**config.mk**
```make
export PLATFORM = asap7
export DESIGN_NAME = tone_osc
export DESIGN_NICKNAME = d
export VERILOG_FILES = /design/src/rtl/tone_pkg.sv /design/src/rtl/tone_env.sv /design/src/rtl/tone_osc.sv
export SDC_FILE = /design/constraint.sdc
export NUM_CORES = 1
export LEC_CHECK = 0
export BUFFER_PORTS_ARGS = -buffer_cell BUFx2_ASAP7_75t_R
export CORE_MARGIN = 2
export CORE_UTILIZATION = 41
export CORNER = BC
export CTS_BUF_LIST = BUFx8_ASAP7_75t_R
export DETAILED_ROUTE_END_ITERATION = 10
export GPL_ROUTABILITY_DRIVEN = 0
export GPL_TIMING_DRIVEN = 0
export MAX_ROUTING_LAYER = M5
export PLACE_DENSITY_LB_ADDON = 0.3
export SLEW_MARGIN = 10
export SYNTH_ARGS = -nofsm -noshare
export SYNTH_HDL_FRONTEND = slang
export SYNTH_SLANG_ARGS = --single-unit
```
**constraint.sdc**
```tcl
# times in ps, capacitances in fF
create_clock -name clk48m -period 540 [get_ports clk48m]
set_clock_uncertainty 20 [all_clocks]
set_input_delay 54 -clock clk48m [delete_from_list [all_inputs] [get_ports clk48m]]
set_output_delay 54 -clock clk48m [all_outputs]
set_load 5 [all_outputs]
```
**src/rtl/tone_pkg.sv**
```systemverilog
// tone_pkg: shared definitions for the tone oscillator slice.
//   PERIOD_W_DEF : default width of the period input and the phase counter
//   REST_MAX     : largest period value that means "rest" (silence)
//   tone_state_t : oscillator state (IDLE, HIGH, LOW)
//   half()       : length of the LOW phase for a given period (P >> 1)
package tone_pkg;

  localparam int PERIOD_W_DEF = 19;
  localparam int REST_MAX     = 1;

  typedef enum logic [1:0] {
    IDLE = 2'd0,
    HIGH = 2'd1,
    LOW  = 2'd2
  } tone_state_t;

  function automatic logic [PERIOD_W_DEF-1:0] half(input logic [PERIOD_W_DEF-1:0] p);
    return p >> 1;
  endfunction

endpackage

```
**src/rtl/tone_env.sv**
```systemverilog
// tone_env: decaying amplitude envelope with PWM gating for tone_osc.
// Only instantiated when TONE_OSC_ENV_EN is defined.
// Ports:
//   clk48m   in   system clock, 48 MHz
//   rst_n    in   asynchronous active-low reset
//   restart  in   new note adopted: amplitude jumps to full scale
//   clr      in   oscillator disabled: amplitude and prescaler cleared
//   gate     out  1 while the free-running PWM counter is below the amplitude
module tone_env #(
  parameter int ENV_STEP = 48000,
  parameter int PWM_W    = 8
) (
  input  logic clk48m,
  input  logic rst_n,
  input  logic restart,
  input  logic clr,
  output logic gate
);

  localparam int PRE_W = (ENV_STEP > 1) ? $clog2(ENV_STEP) : 1;

  logic [PRE_W-1:0] pre_cnt;
  logic [PWM_W-1:0] amp;
  logic [PWM_W-1:0] pwm_cnt;

  // The prescaler restarts with each note so the first decrement comes a
  // full ENV_STEP after the note begins.
  always_ff @(posedge clk48m or negedge rst_n) begin
    if (!rst_n) begin
      pre_cnt <= '0;
      amp     <= '0;
    end else if (clr) begin
      pre_cnt <= '0;
      amp     <= '0;
    end else if (restart) begin
      pre_cnt <= '0;
      amp     <= '1;
    end else if (pre_cnt == PRE_W'(ENV_STEP - 1)) begin
      pre_cnt <= '0;
      if (amp != '0) begin
        amp <= amp - 1'b1;
      end
    end else begin
      pre_cnt <= pre_cnt + 1'b1;
    end
  end

  always_ff @(posedge clk48m or negedge rst_n) begin
    if (!rst_n) begin
      pwm_cnt <= '0;
    end else begin
      pwm_cnt <= pwm_cnt + 1'b1;
    end
  end

  assign gate = (pwm_cnt < amp);

endmodule

```
**src/rtl/tone_osc.sv**
```systemverilog
// tone_osc: renders a note period (in clk48m cycles) as a square-wave audio
// bitstream. Period changes are taken only at the end of the LOW phase so
// tones switch without glitches; periods 0 and 1 are rests.
// Optional feature: define TONE_OSC_ENV_EN to add a decaying PWM envelope
// (tone_env) that gates the square wave.
// Ports:
//   clk48m      in   system clock, 48 MHz
//   rst_n       in   asynchronous active-low reset
//   period      in   requested tone period in clocks (level, may change any cycle)
//   enable      in   0 = mute and hold idle
//   audio_out   out  audio bitstream
//   note_start  out  1-cycle pulse when a new non-rest period is adopted
//   active      out  1 while a tone is running (HIGH or LOW)
module tone_osc
  import tone_pkg::*;
#(
  parameter int PERIOD_W = PERIOD_W_DEF
`ifdef TONE_OSC_ENV_EN
  ,
  parameter int ENV_STEP = 48000,
  parameter int PWM_W    = 8
`endif
) (
  input  logic                clk48m,
  input  logic                rst_n,
  input  logic [PERIOD_W-1:0] period,
  input  logic                enable,
  output logic                audio_out,
  output logic                note_start,
  output logic                active
);

  tone_state_t         state, state_nxt;
  logic [PERIOD_W-1:0] period_q;
  logic [PERIOD_W-1:0] period_act, act_nxt;
  logic [PERIOD_W-1:0] phase_cnt, cnt_nxt;
  logic                start_nxt;
  logic                rest_q;
  logic                square;

  // Input register: every decision looks at period_q, never the raw input.
  always_ff @(posedge clk48m or negedge rst_n) begin
    if (!rst_n) begin
      period_q <= '0;
    end else begin
      period_q <= period;
    end
  end

  assign rest_q = (period_q <= PERIOD_W'(REST_MAX));

  // State register
  always_ff @(posedge clk48m or negedge rst_n) begin
    if (!rst_n) begin
      state      <= IDLE;
      period_act <= '0;
      phase_cnt  <= '0;
      note_start <= 1'b0;
    end else begin
      state      <= state_nxt;
      period_act <= act_nxt;
      phase_cnt  <= cnt_nxt;
      note_start <= start_nxt;
    end
  end

  // Next-state logic. phase_cnt counts down and a phase ends when it reads 1.
  // A new period is adopted only from IDLE or at the end of LOW; adopting
  // preloads the HIGH length P - (P >> 1) so odd periods favour HIGH.
  always_comb begin
    state_nxt = state;
    act_nxt   = period_act;
    cnt_nxt   = phase_cnt;
    start_nxt = 1'b0;
    if (!enable) begin
      state_nxt = IDLE;
      act_nxt   = '0;
      cnt_nxt   = '0;
    end else begin
      unique case (state)
        IDLE: begin
          if (!rest_q) begin
            state_nxt = HIGH;
            act_nxt   = period_q;
            cnt_nxt   = period_q - half(period_q);
            start_nxt = 1'b1;
          end
        end
        HIGH: begin
          if (phase_cnt == PERIOD_W'(1)) begin
            state_nxt = LOW;
            cnt_nxt   = half(period_act);
          end else begin
            cnt_nxt = phase_cnt - 1'b1;
          end
        end
        LOW: begin
          if (phase_cnt == PERIOD_W'(1)) begin
            if (period_q == period_act) begin
              state_nxt = HIGH;
              cnt_nxt   = period_act - half(period_act);
            end else if (!rest_q) begin
              state_nxt = HIGH;
              act_nxt   = period_q;
              cnt_nxt   = period_q - half(period_q);
              start_nxt = 1'b1;
            end else begin
              state_nxt = IDLE;
              act_nxt   = '0;
              cnt_nxt   = '0;
            end
          end else begin
            cnt_nxt = phase_cnt - 1'b1;
          end
        end
        default: begin
          state_nxt = IDLE;
          act_nxt   = '0;
          cnt_nxt   = '0;
        end
      endcase
    end
  end

  // Outputs decode straight from the state register, so an asynchronous
  // reset silences the pin immediately.
  always_comb begin
    square = (state == HIGH);
    active = (state != IDLE);
  end

`ifdef TONE_OSC_ENV_EN
  logic env_gate;

  // restart uses the adoption decision itself so full amplitude coincides
  // with the first HIGH cycle of the note.
  tone_env #(
    .ENV_STEP(ENV_STEP),
    .PWM_W   (PWM_W)
  ) u_env (
    .clk48m (clk48m),
    .rst_n  (rst_n),
    .restart(start_nxt),
    .clr    (!enable),
    .gate   (env_gate)
  );

  assign audio_out = square & env_gate;
`else
  assign audio_out = square;
`endif

endmodule

```
; After elaboration in Yosys (flattened, before gate mapping)
; Index checks and enable logic that the tools add are counted.
[totals]
out_inout_bits = 3
in_bits = 22
regBits = 60
[classes]
n_eq_ne = 9
magnitude_cmp = 1
addsub = 3
n_reduce_logical = 4
muxes = 25
[ops]
columns = operator, n
row1 = 19-bit two-way mux, 11
row2 = 19-bit case mux with 3 select lines, 2
row3 = 19-bit by 18-bit subtractor with 19-bit output, 2
row4 = "19-bit by 1-bit == test with 1-bit output, second input constant", 1
row5 = 19-bit == test, 1
row6 = "19-bit by 1-bit <= comparator with 1-bit output, second input constant", 1
row7 = "19-bit by 1-bit subtractor with 19-bit output, second input constant", 1
row8 = "3-bit != test, second input constant", 3
row9 = 2-bit two-way mux, 4
row10 = 1-bit two-way mux, 6
row11 = 2-bit case mux with 3 select lines, 1
row12 = 4-bit AND reduction, 1
row13 = "3-bit by 2-bit != test with 1-bit output, second input constant", 1
row14 = 3-bit AND reduction, 1
row15 = "2-bit by 1-bit == test with 1-bit output, second input constant", 1
row16 = "2-bit == test, second input constant", 1
row17 = 2-bit logical NOT, 1
row18 = "2-bit != test, second input constant", 1
row19 = 1-bit case mux with 2 select lines, 1
row20 = 2-bit nonzero test, 1

; Longest topological paths before layout
; Gate-level depths: netlist of run 1.
[logic_depth]
depth_word = 6
ltp_mapped = 9
ltp_nobuf = 7

; Worst setup path after synthesis of run 1
; OpenSTA, ideal clock, no wires.
[synth_timing]
path_kind = register to register
from = register phase_cnt[4]
to = register phase_cnt[12]
t_arrival_ps = 228.0
path_stages_with_launch = 10
path_slack_ps = 276.5
n_path_buf = 2
t_required_ps = 504.6
path_cell_list = DFFASRHQNx1 -> AND4x1 -> AND5x1 -> NAND2x1 -> OR3x1 -> BUFx3 -> BUFx6f -> OA22x2 -> AO21x1 -> OAI21x1
[synth_via]
elab_chain_cells = 4
elab_cells_between_ends = 6
cone_classes = 1 x add/sub / 1 x eq/ne / 4 x mux
[synth_lines]
columns = element, line
row1 = "start, declared", tone_osc.sv:36  ; logic [PERIOD_W-1:0] phase_cnt, cnt_nxt;
row2 = "start signal, assigned", tone_osc.sv:62  ; phase_cnt <= cnt_nxt;
row3 = 19-bit by 1-bit subtractor with 19-bit output / 19-bit by 1-bit == test with 1-bit output (equally long branches), n/a
row4 = "19-bit two-way mux, on equally long branches", "tone_osc.sv:98, tone_osc.sv:90"
row5 = 19-bit case mux with 3 select lines (*), tone_osc.sv:80  ; unique case (state)
row6 = 19-bit two-way mux (*), tone_osc.sv:75  ; if (!enable) begin
; Mark *: on every way between the ends. The rest lies on a longest branch, timed or not.
; A chain may end at the register's enable or synchronous reset.

; Final worst setup path of run 1
[layout_timing]
from = register phase_cnt[8]
to = register phase_cnt[12]
; The elaborated chain is that of the path after synthesis.

==> summary.txt, run 1 <==
Outcome
  • Status: complete, no violations

STA
  • Final Cycle Share: 0.5337
  • Slew margin rel.: 0.3494
  • Setup_tns: 0 ps
  • WHS: 3.342 ps
  • RSZ-0062 raised after global routing: no
  • Final setup viols: 0
  • Min cycle time layout: 288.2 ps
  • Pins over their slew limit: 0
  • F_max: 3.470 GHz
  • PnR worst setup slack: 251.8 ps
  • Slew @ Worst Pin: 208.2 ps
  • Fin. Hold Viols: 0

Floorplanning
  • Die area: 254.7 sq um
  • Placement Rows: 43
  • Initial core utilization: 0.4252
  • Core ar.: 137.9 sq um
  • # IOs: 25
  • Die Y: 15.96 um
  • Die Wd: 15.96 um

Flow run
  • Max-cap violations: 0

Setup path
  • Crit path capture type: register
  • Worst reg2reg path startpoint: phase_cnt[8]
  • Worst setup SP type: register
  • Critical Path, Cell by Cell: AND4x2, AND5x2, NAND2x1, OR3x1, BUFx3, BUFx6f, OA22x2, AO21x1, OAI21x1
  • Critical-path top delay cell: DFFASRHQNx1
  • Kind of critical path: register to register
  • Setup crit start: phase_cnt[8]
  • Worst Path Arrival: 294 ps
  • Crit-path max FO: 10
  • Critical Path RT: 546 ps
  • CP peak stage delay: 56 ps

CTS
  • Num CTS Buffers: 9
  • Longest Clk Path Bufs: 2
  • CTS sink cnt: 60
  • Number of hold buffers added after cts: 19
  • Clk Latency, worst-skew pair: 41 ps
  • CTS tree: built
  • Clock Pin Slew Worst Setup and Hold Paths: 12 ps
  • Clock Tree Root: BUFx8
  • H-Tree Depth: 3
  • CTS-repair resized insts: 0
  • Post-CTS setup buffers: 0

Synthesis
  • Mapped cell area: 58.64 sq um
  • Largest area contributor in the netlist: DFFASRHQNx1
  • Gate Count Post-Synth: 406
  • Mean Syn Cell Area: 0.1444 sq um
  • Commonest cells post-synth: DFFASRHQNx1, INVx1, AO21x1, XNOR2x2, AND3x1
  • Ys Warns: 1
  • Sequential-to-total area share from yosys stat: 0.3879
  • Share of the synthesized area in the top cell type: 0.3879
  • Post-synth top flop: DFFASRHQNx1
  • Synth unique cells: 38
  • #FFs+latches synth: 60
  • Cell with the most instances after synthesis: DFFASRHQNx1
  • Ys async rst share: 1.000
  • Synth area leaders: DFFASRHQNx1, XNOR2x2, AO21x1

Route
  • DR WL M3: 621 um
  • 1st-iter DRT viols: 155
  • Routed len/inst: 2.077 um
  • DR DRC count: 0
  • Antenna-violating nets left: 0
  • Total number of vias: 4090
  • WL final: 1.263 mm
  • M4 WL post-DR: 106 um
  • DRT M2 WL: 502 um
  • Drt pass-1 iters: 4
  • Vias per inst: 6.727

Placement
  • Pre-CTS WS: 255.8 ps
  • Number of I/O port buffers: 23
  • Post-DP HPWL: 957.1 um

Finish
  • Syn-to-layout area delta: 17.48%
  • NumNets Final: 540
  • Fraction of layout instances using a drive strength above 1: 0.3602
  • Diode count: 0
  • # fillers: 730

Global route
  • Gr usage total: 0.08080
  • Number of global-route vias before repair: 3692
  • Largest net degree at the start of global routing: 61
  • First-pass GRT wire length: 1.969 mm
  • Total grt overflow: 0

Power and ir drop
  • LEAKAGE: 36.29 nW
  • Power Dens Cells: 6196 nW/um^2
  • Peak supply drop: 2.021 mV

Min path
  • Hold Crit Class: input port to register
  • Hold path startpoint: period[13]
-- cell families after synthesis --
group / Yosys count / share of synthesized area
AO/OA/AOI/OAI: 99 / 0.1932
AND/OR/NAND/NOR: 122 / 0.2041
XOR/XNOR: 51 / 0.1402
other: 1 / 0.0007459
buffers and inverters: 73 / 0.07384
flip-flops: 60 / 0.3879
-- critical path: cells and delay by family, from the launching register on --
kind / cells / cell delay, ps
buf+inv: 2 / 38
simple gates: 4 / 112
flops: 1 / 56
compound gates: 3 / 43
-- worst paths after layout --
kind,slack (ps),depth (start not counted),endpoint
worst min-delay path,3,2,period_q[13]
worst max register to register,252,9,phase_cnt[12]
min in group asynchronous,34,1,phase_cnt[16]
worst min register to register,23,1,phase_cnt[7]
worst max-delay path,252,9,phase_cnt[12]
max in group asynchronous,425,1,period_q[5]
-- placed cells by master (no fill, tap or decap), types with 14 or more instances in the layout --
master,n
TIEHIx1,60
DFFASRHQNx1,60
AND4x1,14
BUFx2,51
OA21x2,20
AND3x1,32
XNOR2x2,35
INVx1,51
AO21x1,36
-- report_power, final --
group | switching, mW | leakage (nW) | internal, mW
Combinational | 0.0543 | 27.9 | 0.0688
Clock | 0.0667 | 1.75 | 0.0875
Sequential | 0.0177 | 6.62 | 0.132
Total | 0.139 | 36.3 | 0.288
-- routing by layer --
layer  vias to the layer above  share of wire  global-route usage
M1                        1574              -                   -
M2                        2297           0.40              0.1450
M3                         196           0.49              0.1204
M4                          23          0.084             0.01952
M5                           0          0.025             0.01707
M6                           0              0                   -
M7                           -              0                   -
-- area by class of cell --
class	count	area, sq um	share of cell area
plain buffers	23	2.143	0.03111
clock buffers	10	1.750	0.02540
clock inverters	5	0.3499	0.005079
inverters	50	2.187	0.03175
multi-input cells	272	31.52	0.4576
flip-flops and latches	60	22.74	0.3302
well taps	86	2.508	0.03640
tie cells	60	2.624	0.03810
repair buffers	42	3.062	0.04444
-- state kept, by name, indices dropped and copies added, names as in the netlist --
register and cells:
state 2, note_start 1, phase_cnt 19, period_act 19, period_q 19
-- stage by stage --
step | util | total power [mW] | cells | area (sq um)
after floorplan | - | 0.2520 | 465 | 61.22
after global routing | 0.4995 | 0.4405 | 608 | 68.89
after CTS | 0.4995 | 0.4281 | 608 | 68.89
after detailed placement | 0.4742 | 0.2711 | 574 | 65.41
final | 0.4995 | 0.4268 | 608 | 68.89
after global placement | 0.4742 | 0.2705 | 574 | 65.41
Power figures use the tool's default switching activity.
==> inputs of run 2 (changes only) <==
- clock period: 540 -> 250 ps (I/O delays scaled with it)
==> run 2 against run 1 <==
Against the previous run:
- the run now ends with setup timing unresolved
- hold slack got worse by 1.9 ps
- global-route usage rose by 1.4 points
- clock power rose by 120%
- sequential cell count did not move
- via count rose by 19%
- largest cell class unchanged
==> summary.txt, run 2 (synthesis results as in run 1) <==
Outcome
  • Status: complete, but fails checks (was complete, no violations)
  • Failing checks: setup timing

Finish
  • Fraction of layout instances using a drive strength above 1: 0.5061 (was 0.3602)
  • NumNets Final: 673 (was 540)
  • Top flop regs: period_act: 19 flops, period_q: 19 flops, phase_cnt: 19 flops (unchanged)
  • Most common cell after layout, fill and taps aside: BUFx2
  • Syn-to-layout area delta: 38.84% (was 17.48%)
  • Diode count: 0 (unchanged)
  • Commonest cells after routing, fill and taps aside: BUFx2, BUFx3, DFFASRHQNx1, TIEHIx1, INVx1 (was DFFASRHQNx1, TIEHIx1, BUFx2, INVx1, AO21x1)
  • Post-layout util: 0.5903 (was 0.4995)

Global route
  • Gr usage total: 0.09476 (was 0.08080)
  • First-pass GRT wire length: 2.333 mm (was 1.969 mm)
  • Number of global-route vias before repair: 4490 (was 3692)
  • Total grt overflow: 0 (unchanged)
  • Largest net degree at the start of global routing: 61 (unchanged)

CTS
  • CTS sink cnt: 60 (unchanged)
  • Longest Clk Path Bufs: 2 (unchanged)
  • Clk Latency, worst-skew pair: 41 ps (about the same)
  • Clock Pin Slew Worst Setup and Hold Paths: 12 ps (about the same)
  • Clock Tree Root: BUFx8 (unchanged)
  • CTS tree: built (unchanged)
  • H-Tree Depth: 3 (unchanged)
  • Num CTS Buffers: 9 (unchanged)

Route
  • Routed len/inst: 2.024 um (was 2.077 um)
  • Drt pass-1 iters: 3 (was 4)
  • Total number of vias: 4856 (was 4090)
  • Vias per inst: 6.544 (was 6.727)
  • Antenna-violating nets left: 0 (unchanged)
  • WL final: 1.502 mm (was 1.263 mm)
  • DR DRC count: 0 (unchanged)
  • 1st-iter DRT viols: 92 (was 155)

STA
  • Final Cycle Share: 1.041 (was 0.5337)
  • PnR worst setup slack: -10.15 ps (was 251.8 ps)
  • Slew margin rel.: 0.3767 (was 0.3494)
  • Final setup viols: 35 (was 0)
  • Pins over their slew limit: 0 (unchanged)
  • Fin. Hold Viols: 0 (unchanged)
  • F_max: 3.844 GHz (was 3.470 GHz)
  • Slew @ Worst Pin: 199.5 ps (was 208.2 ps)
  • WHS: 1.425 ps (was 3.342 ps)
  • Min cycle time layout: 260.1 ps (was 288.2 ps)
  • RSZ-0062 raised after global routing: yes (was no)

Power and ir drop
  • LEAKAGE: 48.06 nW (was 36.29 nW)
  • Logic pwr share: 0.346 (was 0.288)
  • Sw power: 0.3303 mW (was 0.1387 mW)
  • Switch share: 0.3281 (was 0.3249)
  • Power Dens Cells: 12360 nW/um^2 (was 6196 nW/um^2)
  • Clock power frac: 0.344 (was 0.361)
  • Peak supply drop: 4.241 mV (was 2.021 mV)
  • Internal power: 0.6763 mW (was 0.2881 mW)
  • Sequential share of power: 0.310 (was 0.350)

Setup path
  • Critical Path, Cell by Cell: AND4x1, AND5x2, NAND2x2, OR3x1, BUFx6f, BUFx6f, OA22x2, AO21x1, OAI21x1 (was AND4x2, AND5x2, NAND2x1, OR3x1, BUFx3, BUFx6f, OA22x2, AO21x1, OAI21x1)
  • Critical-path top delay cell: DFFASRHQNx1 (unchanged)
  • Critical Path RT: 256 ps (was 546 ps)
  • Reg2reg setup slack: -10 ps (was 252 ps)
  • Worst Path Arrival: 266 ps (was 294 ps)
  • Delay-heaviest family, CP: simple AND/OR/NAND/NOR gates (unchanged)
  • Worst reg2reg path startpoint: phase_cnt[15] (was phase_cnt[8])
  • CP Capture Point: phase_cnt[13] (was phase_cnt[12])
  • Crit path capture type: register (unchanged)
  • Crit path top cell by count: BUFx6f
  • Worst flop-to-flop path endpoint: phase_cnt[13] (was phase_cnt[12])
  • CP Buf/Inv Count: 2 (unchanged)
  • Crit path depth: 9 (unchanged)
  • Kind of critical path: register to register (unchanged)
  • Worst setup SP type: register (unchanged)
  • Setup crit start: phase_cnt[15] (was phase_cnt[8])
  • Cells on worst reg2reg path: 9 (unchanged)
  • Crit-path max FO: 5 (was 10)
  • CP peak stage delay: 49 ps (was 56 ps)

Floorplanning
  • Die Y: 15.96 um (unchanged)
  • Placement Rows: 43 (unchanged)
  • # IOs: 25 (unchanged)
  • Core ar.: 137.9 sq um (unchanged)
  • Die area: 254.7 sq um (unchanged)
  • Initial core utilization: 0.4252 (unchanged)
  • Die Wd: 15.96 um (unchanged)

Placement
  • Number of I/O port buffers: 23 (unchanged)
  • Post-DP HPWL: 954.5 um (was 957.1 um)

Min path
  • Hold Crit Class: input port to register (unchanged)
  • WHS Path Cells: 3 (was 2)

Flow run
  • Max-cap violations: 0 (unchanged)
run 2: changes by cell type in the layout (fill, tap and decap cells not counted), moves of 3 or more:
| cell | before | now |
|---|---|---|
| AND5x1 | 8 | 5 |
| AND5x2 | 2 | 5 |
| BUFx2 | 51 | 109 |
| BUFx3 | 9 | 73 |
| BUFx6f | 4 | 14 |
| INVx2 | 0 | 3 |
| INVx3 | 3 | 0 |
| INVx4 | 1 | 4 |
run 2: how the worst min path moves through the flow:
stage                     startpoint            end  slack, ps
final                         enable  phase_cnt[11]          1
after global routing          enable  phase_cnt[11]          1
after CTS                     enable  phase_cnt[11]          1
after detailed placement  period[16]   period_q[16]          6
after global placement     period[2]    period_q[2]          6
after floorplan                rst_n     note_start        -12
run 2: layer usage:
layer | vias to the layer above | GRT usage | routed length [um]
M7 | - | - | 0
M5 | 0 | 0.01691 | 34
M3 | 288 | 0.1586 | 796
M2 | 2701 | 0.1559 | 535
M4 | 28 | 0.01873 | 135
M6 | 0 | - | 0
M1 | 1839 | - | -
run 2: final cells by class:
type | instances | area (sq um)
Timing Repair Buffer | 177 | 14.51
Inverter | 50 | 2.202
Tie cell | 60 | 2.624
Sequential cell | 60 | 22.74
Clock inverter | 6 | 0.4666
Fill cell | 666 | 56.51
Buffer | 21 | 2.245
Multi-Input combinational cell | 272 | 32.37
Tap cell | 86 | 2.508
Clock buffer | 10 | 1.750
run 2: power by group through the flow:
| stage | Sequential (mW) | Clock, mW | Combinational (mW) |
|---|---|---|---|
| after CTS | 0.313 | 0.346 | 0.331 |
| after global routing | 0.314 | 0.360 | 0.360 |
| final | 0.312 | 0.346 | 0.348 |
| after global placement | 0.328 | 0 | 0.259 |
| after floorplan | 0.321 | 0 | 0.226 |
| after detailed placement | 0.329 | 0 | 0.260 |
run 2: timing repair:
action | CTS | global route
endpoints found under the hold margin | 23 | 0
pin swaps | 28 | 24
gates cloned | 3 | 1
hold buffers | 78 | 0
endpoints found under the setup margin | 39 | 39
gates resized for setup | 18 | 12
setup buffers | 57 | 15
run 2: through the flow:
stage | setup WS, ps | setup TNS, ps | total power, mW | std cells | instance area, sq um
finish | -10.15 | -181.9 | 1.007 | 742 | 81.41
global route | -14.06 | -356.1 | 1.034 | 742 | 81.41
CTS | -11.23 | -232.6 | 0.9899 | 728 | 79.77
detailed placement | -25.75 | -686.0 | 0.5881 | 574 | 65.80
global placement | -23.67 | -660.8 | 0.5866 | 574 | 65.80
floorplan | -5.897 | -47.77 | 0.5469 | 465 | 61.62
run 2: worst reg2reg max path, stage by stage (launching register included):
cell and delay [ps]:
DFFASRHQNx1 49, AND4x1 28, AND5x2 36, NAND2x2 10, OR3x1 26, BUFx6f 18, BUFx6f 15, OA22x2 18
AO21x1 17, OAI21x1 6
